**src/rtl/vga_game_pkg.sv**
```systemverilog
// Shared constants for the VGA game blocks: coordinate widths, screen geometry,
// sprite slot numbering and the frame scheduler state encoding.
package vga_game_pkg;

    localparam int X_W      = 10;
    localparam int Y_W      = 9;
    localparam int H_ACTIVE = 640;
    localparam int V_ACTIVE = 480;

    localparam int SPR_PLAYER  = 0;
    localparam int SPR_ENEMY   = 1;
    localparam int SPR_BULLET  = 2;
    localparam int SPR_EBULLET = 3;

    typedef enum logic [1:0] {
        ST_ACTIVE = 2'd0,
        ST_COMMIT = 2'd1,
        ST_VBLANK = 2'd2
    } sched_state_e;

endpackage

```
**src/rtl/sprite_frame_scheduler_arbiter.sv**
```systemverilog
// Round-robin arbiter: one-hot grant, search starts at the rotating pointer,
// and the pointer moves to the slot after the winner.
module rr_arbiter #(
    parameter int N = 4
) (
    input  logic         clk,
    input  logic         rst,
    input  logic [N-1:0] req,
    input  logic         enable,
    output logic [N-1:0] grant,
    output logic         grant_valid
);

    localparam int PW = (N > 1) ? $clog2(N) : 1;

    logic [PW-1:0] r_ptr;
    logic [PW-1:0] w_idx;
    logic [PW-1:0] w_cand;

    function automatic logic [PW-1:0] wrap(input logic [PW-1:0] base, input int off);
        return PW'((int'(base) + off) % N);
    endfunction

    // Walk offsets from farthest to nearest so the closest requester wins.
    always_comb begin
        grant       = '0;
        grant_valid = 1'b0;
        w_idx       = '0;
        w_cand      = '0;
        for (int k = N - 1; k >= 0; k--) begin
            w_cand = wrap(r_ptr, k);
            if (enable && req[w_cand]) begin
                grant         = '0;
                grant[w_cand] = 1'b1;
                grant_valid   = 1'b1;
                w_idx         = w_cand;
            end
        end
    end

    always_ff @(posedge clk or posedge rst) begin
        if (rst)
            r_ptr <= '0;
        else if (grant_valid)
            r_ptr <= (w_idx == PW'(N - 1)) ? '0 : w_idx + 1'b1;
    end

endmodule

```
**src/rtl/sprite_frame_scheduler.sv**
```systemverilog
// Buffers sprite position updates in shadow registers and copies them to the
// renderer-facing registers in a single cycle at vertical-blank start.
module sprite_frame_scheduler #(
    parameter int NUM_SPRITES = 4,
    parameter int X_W         = vga_game_pkg::X_W,
    parameter int Y_W         = vga_game_pkg::Y_W,
    parameter int H_ACTIVE    = vga_game_pkg::H_ACTIVE,
    parameter int V_ACTIVE    = vga_game_pkg::V_ACTIVE
) (
    input  logic                       VGA_clk,
    input  logic                       reset,
    input  logic [9:0]                 xCount,
    input  logic [9:0]                 yCount,
    input  logic                       freeze,
    input  logic [NUM_SPRITES-1:0]     req,
    input  logic [NUM_SPRITES*X_W-1:0] req_x,
    input  logic [NUM_SPRITES*Y_W-1:0] req_y,
    output logic [NUM_SPRITES-1:0]     ack,
    output logic [NUM_SPRITES-1:0]     pending,
    output logic [NUM_SPRITES-1:0]     sprite_valid,
    output logic [NUM_SPRITES*X_W-1:0] sprite_x,
    output logic [NUM_SPRITES*Y_W-1:0] sprite_y,
    output logic                       frame_commit
);

    import vga_game_pkg::*;

    sched_state_e r_state, w_state_nxt;

    logic [NUM_SPRITES-1:0]          r_ack, r_pending, r_valid;
    logic [NUM_SPRITES-1:0][X_W-1:0] r_shadow_x, r_active_x;
    logic [NUM_SPRITES-1:0][Y_W-1:0] r_shadow_y, r_active_y;
    logic [NUM_SPRITES-1:0][X_W-1:0] w_req_x;
    logic [NUM_SPRITES-1:0][Y_W-1:0] w_req_y;
    logic [NUM_SPRITES-1:0]          w_grant;
    logic                            w_grant_valid;
    logic                            w_commit;

    assign w_req_x  = req_x;
    assign w_req_y  = req_y;
    assign w_commit = (r_state == ST_COMMIT);

    // A sprite being acked this cycle is masked so it cannot win twice.
    rr_arbiter #(.N(NUM_SPRITES)) u_arb (
        .clk         (VGA_clk),
        .rst         (reset),
        .req         (req & ~r_ack),
        .enable      (!freeze),
        .grant       (w_grant),
        .grant_valid (w_grant_valid)
    );

    always_ff @(posedge VGA_clk or posedge reset) begin
        if (reset)
            r_state <= ST_ACTIVE;
        else
            r_state <= w_state_nxt;
    end

    // A vblank missed while frozen is simply skipped, not deferred.
    always_comb begin
        w_state_nxt = r_state;
        case (r_state)
            ST_ACTIVE: if (xCount == 10'd0 && yCount == 10'(V_ACTIVE) && !freeze)
                           w_state_nxt = ST_COMMIT;
            ST_COMMIT: w_state_nxt = ST_VBLANK;
            ST_VBLANK: if (xCount == 10'd0 && yCount == 10'd0)
                           w_state_nxt = ST_ACTIVE;
            default:   w_state_nxt = ST_ACTIVE;
        endcase
    end

    // Commit reads the pre-write shadow; a same-cycle grant keeps pending set.
    always_ff @(posedge VGA_clk or posedge reset) begin
        if (reset) begin
            r_ack      <= '0;
            r_pending  <= '0;
            r_valid    <= '0;
            r_shadow_x <= '0;
            r_shadow_y <= '0;
            r_active_x <= '0;
            r_active_y <= '0;
        end else begin
            r_ack <= w_grant;
            for (int i = 0; i < NUM_SPRITES; i++) begin
                if (w_grant[i]) begin
                    r_shadow_x[i] <= w_req_x[i];
                    r_shadow_y[i] <= w_req_y[i];
                end
                if (w_commit && r_pending[i]) begin
                    r_active_x[i] <= r_shadow_x[i];
                    r_active_y[i] <= r_shadow_y[i];
                    r_valid[i]    <= 1'b1;
                end
                if (w_grant[i])
                    r_pending[i] <= 1'b1;
                else if (w_commit)
                    r_pending[i] <= 1'b0;
            end
        end
    end

    assign ack          = r_ack;
    assign pending      = r_pending;
    assign sprite_valid = r_valid;
    assign sprite_x     = r_active_x;
    assign sprite_y     = r_active_y;
    assign frame_commit = w_commit;

endmodule

```
**config.mk**
```make
export PLATFORM = ihp-sg13g2
export DESIGN_NAME = sprite_frame_scheduler
export DESIGN_NICKNAME = d
export VERILOG_FILES = /design/src/rtl/vga_game_pkg.sv /design/src/rtl/sprite_frame_scheduler_arbiter.sv /design/src/rtl/sprite_frame_scheduler.sv
export SDC_FILE = /design/constraint.sdc
export NUM_CORES = 1
export LEC_CHECK = 0
export BUFFER_PORTS_ARGS = -buffer_cell sg13g2_buf_2
export CAP_MARGIN = 20
export CORE_MARGIN = 22
export CORE_UTILIZATION = 53
export CTS_CLUSTER_SIZE = 7
export DETAILED_ROUTE_END_ITERATION = 10
export GPL_TIMING_DRIVEN = 0
export PLACE_DENSITY = 0.82
export SYNTH_ARGS = -nofsm -noshare
export SYNTH_HDL_FRONTEND = slang
export SYNTH_SLANG_ARGS = --single-unit
```
**constraint.sdc**
```tcl
create_clock -name VGA_clk -period 4.5 [get_ports VGA_clk]
set_input_delay 0.45 -clock VGA_clk [delete_from_list [all_inputs] [get_ports VGA_clk]]
set_output_delay 0.45 -clock VGA_clk [all_outputs]
set_load 0.005 [all_outputs]
```
==> flow_summary.toml, run 1 <==
[worst_setup_path]
end_kind = "flop"
critical_path_arrival_ns = 1.90
start_kind = "flop"
crit_type = "flop to flop"
crit_fanout = 8
cp.required_ns = 4.75

[power_and_ir_drop]
p_leak_nw = 559.3
pwr_density_cell_nw_per_um2 = 292.8
irDropWorstVdd_mv = 2.345

[floorplan]
die_w_um = 195.8
core_region_area_sq_um = 22360
num_rows = 39
initial_utilization = 0.5465
dieArea_sq_um = 38360
die_y_um = 195.8
taps = 0
ioPinCount = 192

[finish]
regArea_sq_um = 8230
fin_area_sq_um = 15840
fillCellCount = 895
multi_input_area_sq_um = 3455
post_route_cells_drive_above_1_share = 0.3757
final_nets = 813
area_growth_syn_to_layout_pct = 29.62
final_cells = 716
insertedDiodeCount = 0

[clocking]
cts_num_sinks = 168
postCtsResizedCells = 0
cts_setup_buffers = 0
cts_tree = "built"
cts.hold.buffers_added = 0
cts_max_level = 5
clkLatencyLatePin_ns = 0.37
clkTransAtPathRegs_ns = 0.03
clockRootBuffer = "buf_8"
numCtsBuffers = 49
clock_path_buffers = 3

[synthesis]
synth_area_sq_um = 12220
synth.most_common_cell = "dfrbpq_1"
ys_ff_latch = 168
ys_warn_count = 1
synthTopCellsByArea = "dfrbpq_1 67%, mux2_1 23%, buf_16 1.9%"
synth_seq_area_share = 0.6735
ys_top_cells_by_count = "168 x dfrbpq_1, 153 x mux2_1, 11 x o21ai_1"
ys.flop_type = "dfrbpq_1"
syn_avg_cell_area_sq_um = 29.03
synth_top_area_share = 0.6735
post-synth-top-area-cell = "dfrbpq_1"
syn_inst = 421
syn_nets = 524
synth_cell_type_count = 28

[detailed_routing]
drt-total-wl_mm = 24.65
via_per_inst = 5.965
post-route-drc-count = 0
drt_pass1_iterations = 4
routedWlPerCell_um = 34.43
antenna_left = 0
drtIter0Drc = 237
vias = 4271

[placed_design]
io_buffers = 190
placed_cell_area_sq_um = 14290
dp_cells = 659
place.gp.congestion = 0.5773
place_hpwl_mm = 19.26

[global_route]
grt_pass1_wl_mm = 36.97
grtUsageTotal = 0.08647
grt_overflow = 0
grt_max_degree = 17
grt_pass1_vias = 4811
antenna_found_initial = 0

[run_status]
outcome = "finished, violations left"
violations = "fanout limit"

[sta]
fmax_mhz = 605.4
tns_ns = 0
final-setup-viol-count = 0
relSlewSlack = 0.8936
worst_pin_slew_ns = 0.2668
drv_fanout = 1
fin_hold_ws_ns = 0.2676
hold_viol = 0
min_period_ns = 1.652
drv_slew = 0
rsz0062_at_grt = "no"
finClkSkew_ns = 0.01685
period_share = 0.3670

[min_path]
hold_path.class = "input port to flop"

[flow_run]
drv_cap = 0
==> final cells by class <==
cell class / instances / area share
clock buffer: 49 / 0.09496
timing repair buffer: 238 / 0.1308
sequential: 168 / 0.5196
inverter: 10 / 0.003551
clock inverter: 8 / 0.002749
multi-input combinational: 221 / 0.2181
buffer: 22 / 0.03024
==> cells by family (layout without fill, tap and decap cells) <==
group | after synthesis | count (layout) | share of synthesized area
AOI/OAI and AO/OA | 21 | 21 | 0.01692
and+or+nand+nor | 47 | 47 | 0.03860
buffers and inverters | 32 | 327 | 0.04380
muxes | 153 | 153 | 0.2272
DFF | 168 | 168 | 0.6735
==> power by group <==
group | switching, W | internal (W)
sequential | 0.000122 | 0.00250
combinational | 0.000167 | 0.000321
clock | 0.000470 | 0.00106
==> metrics by stage <==
| stage | utilization | power [W] | setup WS (ns) |
|---|---|---|---|
| global route | 0.7084 | 0.004792 | 2.706 |
| CTS | 0.7084 | 0.004661 | 2.839 |
| finish | 0.7084 | 0.004637 | 2.848 |
| detailed placement | 0.6392 | 0.003123 | 2.712 |
| floorplan | - | 0.002988 | 0.9856 |
| global placement | 0.6236 | 0.003090 | 0.08245 |
==> state kept, by name, summed over array words and instances, names as in the netlist <==
name,flops
sprite_y,36
ack,4
sprite_x,40
r_shadow_y,36
sprite_valid,4
u_arb.r_ptr,2
pending,4
r_shadow_x,40
r_state,2
==> cells in the final DEF, fill, tap and decap left out, drive strengths merged <==
| cell type | synthesis | routed |
|---|---|---|
| nand3 | 3 | 3 |
| buf | 22 | 309 |
| a21oi | 5 | 5 |
| a21o | 2 | 2 |
| inv | 10 | 18 |
| nand4 | 2 | 2 |
| dfrbpq | 168 | 168 |
| o21ai | 11 | 11 |
| nand2b | 11 | 11 |
| a22oi | 2 | 2 |
| a221oi | 1 | 1 |
| nor2 | 5 | 5 |
| nand2 | 6 | 6 |
| nor3 | 3 | 3 |
| or4 | 3 | 3 |
| mux2 | 153 | 153 |
| nor4 | 5 | 5 |
| nand3b | 1 | 1 |
| and2 | 1 | 1 |
| nor2b | 7 | 7 |
==> path summary, 6_finish.rpt <==
check | from | endpoint | slack, ns | cells after the start
max | u_arb.r_ptr[1] | r_shadow_y[3] | 2.85 | 9
min | req_x[13] | r_shadow_x[13] | 0.27 | 2
max reg2reg | u_arb.r_ptr[1] | r_shadow_y[3] | 2.85 | 9
min reg2reg | r_state[0] | r_state[0] | 0.27 | 1
max in group asynchronous | reset | sprite_y[9] | 3.11 | 7
min in group asynchronous | reset | sprite_x[38] | 0.62 | 4
==> layer usage <==
layer	track usage	routed length [um]	up-vias
Metal1	-	-	2227
Metal2	0.2238	13870	1980
Metal3	0.1309	10360	64
Metal4	0.002079	422	0
Metal5	0	0	-
==> critical path: stages (launching register included) <==
cell      delay [ns]
dfrbpq_1        0.22
buf_8           0.10
buf_1           0.14
nand2_1         0.11
o21ai_1         0.06
a22oi_1         0.11
nor3_2          0.19
buf_8           0.13
buf_1           0.23
mux2_1          0.23
(Power assumes the default switching activity.)
==> run 2: changes to the inputs <==
--- a/config.mk
+++ b/config.mk
@@ -8,11 +8,11 @@
 export BUFFER_PORTS_ARGS = -buffer_cell sg13g2_buf_2
 export CAP_MARGIN = 20
 export CORE_MARGIN = 22
-export CORE_UTILIZATION = 53
+export CORE_UTILIZATION = 47
 export CTS_CLUSTER_SIZE = 7
 export DETAILED_ROUTE_END_ITERATION = 10
 export GPL_TIMING_DRIVEN = 0
-export PLACE_DENSITY = 0.82
+export PLACE_DENSITY = 0.77
 export SYNTH_ARGS = -nofsm -noshare
 export SYNTH_HDL_FRONTEND = slang
 export SYNTH_SLANG_ARGS = --single-unit
==> constraint.sdc (replaced) <==
create_clock -name VGA_clk -period 1.45 [get_ports VGA_clk]
set_input_delay 0.145 -clock VGA_clk [delete_from_list [all_inputs] [get_ports VGA_clk]]
set_output_delay 0.145 -clock VGA_clk [all_outputs]
set_load 0.005 [all_outputs]
==> flow_summary.toml, run 2 (synthesized netlist as in run 1, its figures left out) <==
[run_status]
outcome = "finished, violations left"
violations = "fanout limit"

[finish]
fillCellCount = 1044
area_growth_syn_to_layout_pct = 40.45
final_nets = 894
layout_commonest_cell = "buf_2"
layout_common_cells = "205 x buf_2, 167 x dfrbpq_1, 153 x mux2_1"
insertedDiodeCount = 0
fin_util = 0.6723
final_cells = 797
post_route_cells_drive_above_1_share = 0.3513
fin_area_sq_um = 17160

[sta]
period_share = 0.9564
worst_pin_slew_ns = 0.2486
layout_setup_ws_ns = 0.06321
final-setup-viol-count = 0
drv_slew = 0
rsz0062_at_grt = "no"
drv_fanout = 1
fmax_mhz = 721.1
relSlewSlack = 0.9009
finClkSkew_ns = 0.008643
hold_viol = 0
min_period_ns = 1.387

[global_route]
busiest_layer = "Metal2"
antenna_found_initial = 0
grt_pass1_vias = 5158
grtUsageTotal = 0.08342
grt_pass1_wl_mm = 39.43
grt_overflow = 0
use_metal4 = 0.001053
grtUsagemetal3 = 0.1295
metal2_usage = 0.2126
grt_max_degree = 17

[clocking]
cts_max_level = 5
clkTransAtPathRegs_ns = 0.03
clkLatencyLatePin_ns = 0.37
cts_num_sinks = 168
numCtsBuffers = 49
clock_path_buffers = 3
clockRootBuffer = "buf_8"
cts_tree = "built"

[worst_setup_path]
end_kind = "flop"
path_cells = "buf_8 -> buf_2 -> nand2_2 -> o21ai_1 -> a22oi_1 -> nor3_2 -> buf_8 -> buf_4 -> mux2_1"
r2r_cells = 9
cp.required_ns = 1.70
critical_path_arrival_ns = 1.64
cp_slowest_stage_delay_ns = 0.21
cp_slowest_cell = "dfrbpq_2"
path_common_cell = "buf_8"
crit_type = "flop to flop"
crit_fanout = 8
start_kind = "flop"

[power_and_ir_drop]
p_comb_frac = 0.114
seqPwrFrac = 0.557
internal_power_w = 0.01217
p_leak_nw = 706.9
clockPowerShare = 0.328
pwr_density_cell_nw_per_um2 = 849.2
irDropWorstVdd_mv = 10.88
p_switching_w = 0.002407
switching_share = 0.1652

[placed_design]
place_hpwl_mm = 18.94
io_buffers = 190
place.gp.congestion = 0.5793
placed_cell_area_sq_um = 14300
dp_cells = 660
post-place-ws_ns = -0.2296

[detailed_routing]
antenna_left = 0
post-route-drc-count = 0
drt_pass1_iterations = 4
vias = 4677
via_per_inst = 5.868
routedWlPerCell_um = 33.00
drtIter0Drc = 197
drt-total-wl_mm = 26.30

[min_path]
hold_path.class = "input port to flop"
holdPathStages = 5

[floorplan]
dieArea_sq_um = 42130
ioPinCount = 192
initial_utilization = 0.4787
die_w_um = 205.2
num_rows = 42
taps = 0
core_region_area_sq_um = 25530
die_y_um = 205.2

[flow_run]
drv_cap = 0
run 2: worst max-delay path, delay by kind of cell (launching register included):
| family | cells | cell delay (ns) |
|---|---|---|
| simple gates | 2 | 0.26 |
| mux | 1 | 0.18 |
| flops | 1 | 0.21 |
| buf+inv | 4 | 0.45 |
| compound gates | 2 | 0.17 |
run 2: worst paths after layout:
kind                                  end           start  slack (ns)
max in group asynchronous     sprite_y[5]           reset        0.45
hold reg to reg                r_state[0]      r_state[0]        0.27
hold / removal                 r_state[0]       yCount[8]        0.05
setup / recovery            r_shadow_y[1]  u_arb.r_ptr[1]        0.06
setup reg to reg            r_shadow_y[1]  u_arb.r_ptr[1]        0.06
min in group asynchronous  r_shadow_x[35]           reset        0.26
run 2: power by group through the flow:
stage	Clock, W	Sequential [W]	Combinational (W)
floorplan	0	0.00805	0.00117
global placement	0	0.00813	0.00140
detailed placement	0	0.00817	0.00149
CTS	0.00483	0.00813	0.00165
global route	0.00505	0.00821	0.00179
finish	0.00479	0.00812	0.00166
run 2: cell type report:
type | count | area (sq um) | share of cell area
Buffer | 22 | 479.0 | 0.02791
Clock buffer | 49 | 1504 | 0.08764
Clock inverter | 8 | 43.55 | 0.002537
Inverter | 10 | 61.69 | 0.003594
Multi-Input combinational cell | 221 | 3458 | 0.2015
Sequential cell | 168 | 8232 | 0.4796
Timing Repair Buffer | 319 | 3384 | 0.1972
run 2: what timing repair did:
item,in CTS,in global routing
hold buffers,76,1
endpoints found under the setup margin,46,39
pin swaps,1,1
setup buffers,1,2
gates resized for setup,7,5
hold endpoints to repair,76,1
run 2: per-layer routing:
layer   vias up  share of wire  wire, um
Metal4        0          0.023       616
Metal1     2376              -         -
Metal3       92           0.44     11480
Metal2     2209           0.54     14210
Metal5        -              0         0
run 2: through the flow:
step	TNS, ns	hold slack (ns)	power [W]
after floorplan	0	0.2455	0.009221
after global placement	0	0.2552	0.009528
after detailed placement	-4.469	0.2629	0.009663
after CTS	0	0.005847	0.01461
after global routing	0	0.02814	0.01505
final	0	0.05313	0.01457
==> run 3: changes to the inputs <==
==> constraint.sdc (replaced) <==
create_clock -name VGA_clk -period 1.45 [get_ports VGA_clk]
set_input_delay 0.0725 -clock VGA_clk [delete_from_list [all_inputs] [get_ports VGA_clk]]
set_output_delay 0.0725 -clock VGA_clk [all_outputs]
set_load 0.005 [all_outputs]
==> flow_summary.toml, run 3 (synthesized netlist as in run 1, its figures left out) <==
[worst_setup_path]
crit_type = "flop to flop"
endpoint = "r_shadow_x[33]"
r2r_end = "r_shadow_x[33]"
r2r_cells = 8
end_kind = "flop"
critPathLaunch = "ack[1]"
timing.rr.start = "ack[1]"
crit_fanout = 8
cp.required_ns = 1.70
start_kind = "flop"
rrSetupSlack_ns = 0.06
critical_path_arrival_ns = 1.64

[clocking]
cts_max_level = 5
clkTransAtPathRegs_ns = 0.03
numCtsBuffers = 49
clockRootBuffer = "buf_8"
clock_path_buffers = 3
clkLatencyLatePin_ns = 0.37
cts_tree = "built"
cts_num_sinks = 168

[detailed_routing]
wl_metal4_um = 480
maxUsedRoutingLayer = "Metal5"
routedWlPerCell_um = 34.02
drt_pass1_iterations = 4
wl_metal3_mm = 11.66
drtIter0Drc = 254
vias = 4750
post-route-drc-count = 0
wl_metal2_mm = 15.34
antenna_left = 0
via_per_inst = 5.879
drt-total-wl_mm = 27.49

[min_path]
hold_path.class = "input port to flop"

[global_route]
grt_max_degree = 17
grt_pass1_wl_mm = 41.03
grt_overflow = 0
antenna_found_initial = 0
grt_pass1_vias = 5214
grtUsageTotal = 0.08721

[floorplan]
num_rows = 42
initial_utilization = 0.4787
die_w_um = 205.2
taps = 0
ioPinCount = 192
die_y_um = 205.2
core_region_area_sq_um = 25530
dieArea_sq_um = 42130

[power_and_ir_drop]
finalPower_w = 0.01461
irDropWorstVdd_mv = 10.86
pwr_density_cell_nw_per_um2 = 842.7
p_leak_nw = 700.3

[finish]
fin_area_sq_um = 17340
layout_common_cells = "205 x buf_2, 167 x dfrbpq_1, 153 x mux2_1"
area_growth_syn_to_layout_pct = 41.92
insertedDiodeCount = 0
layout_commonest_cell = "buf_2"
final_nets = 905
post_route_cells_drive_above_1_share = 0.3465

[run_status]
outcome = "finished, violations left"
violations = "fanout limit"

[sta]
period_share = 0.9578
fin_hold_ws_ns = 0.06863
final-setup-viol-count = 0
finClkSkew_ns = 0.01034
min_period_ns = 1.389
relSlewSlack = 0.8991
fmax_mhz = 720.0
hold_viol = 0
drv_fanout = 1
tns_ns = 0
drv_slew = 0
rsz0062_at_grt = "no"
worst_pin_slew_ns = 0.2531

[placed_design]
place_hpwl_mm = 18.94
io_buffers = 190
place.gp.congestion = 0.5793
placed_cell_area_sq_um = 14300

[flow_run]
drv_cap = 0
run 3: cell count changes in the layout (fill, tap and decap cells not counted):
cell,before,now
dlygate4sd3_1,77,88
run 3: worst min path at each step:
stage          slack [ns]  startpoint  depth (start not counted)              to
4_1_cts             0.001   yCount[6]                          6      r_state[0]
3_5_place_dp         0.26  r_state[0]                          1      r_state[0]
3_3_place_gp         0.26  r_state[0]                          1      r_state[0]
5_1_grt              0.06      req[1]                          4  u_arb.r_ptr[0]
6_report             0.07   yCount[6]                          6      r_state[0]
2_1_floorplan        0.20    req_x[0]                          1   r_shadow_x[0]
run 3: what timing repair did:
action | 4_1_cts | 5_1_grt
resized for setup | 7 | 5
pin swaps | 1 | 1
hold buffers | 88 | 0
hold endpoints to repair | 79 | 0
endpoints found under the setup margin | 46 | 39
setup buffers | 1 | 2
run 3: metrics by stage:
stage               cells  setup slack (ns)  utilization
floorplan             421            0.3660            -
global placement      611           0.08138       0.5464
detailed placement    660           -0.2296       0.5603
CTS                   806         0.0009935       0.6783
global route          808          0.001757       0.6793
finish                808           0.06119       0.6793
run 3: layout make-up:
class                      instances  area [sq um]
sequential                       168          8232
clock inverter                     8         43.55
buffer                            22         479.0
fill                            1023          8187
timing repair buffer             330          3563
inverter                          10         61.69
clock buffer                      49          1504
multi-input combinational        221          3458
run 3: critical path, stage by stage, from the launching register on:
cell and delay (ns):
dfrbpq_1 0.19, nand2b_2 0.16, nor2_1 0.10, a21oi_1 0.08, or4_1 0.20, buf_4 0.11, buf_16 0.08, buf_1 0.18
mux2_1 0.19
run 3: per-layer routing:
layer   global-route usage  vias up
Metal4            0.001263        2
Metal1                   -     2402
Metal5                   0        -
Metal2              0.2274     2260
Metal3              0.1312       86
run 3: power by group:
group | switching, W | internal [W]
clock | 0.00151 | 0.00329
sequential | 0.000376 | 0.00776
combinational | 0.000549 | 0.00114
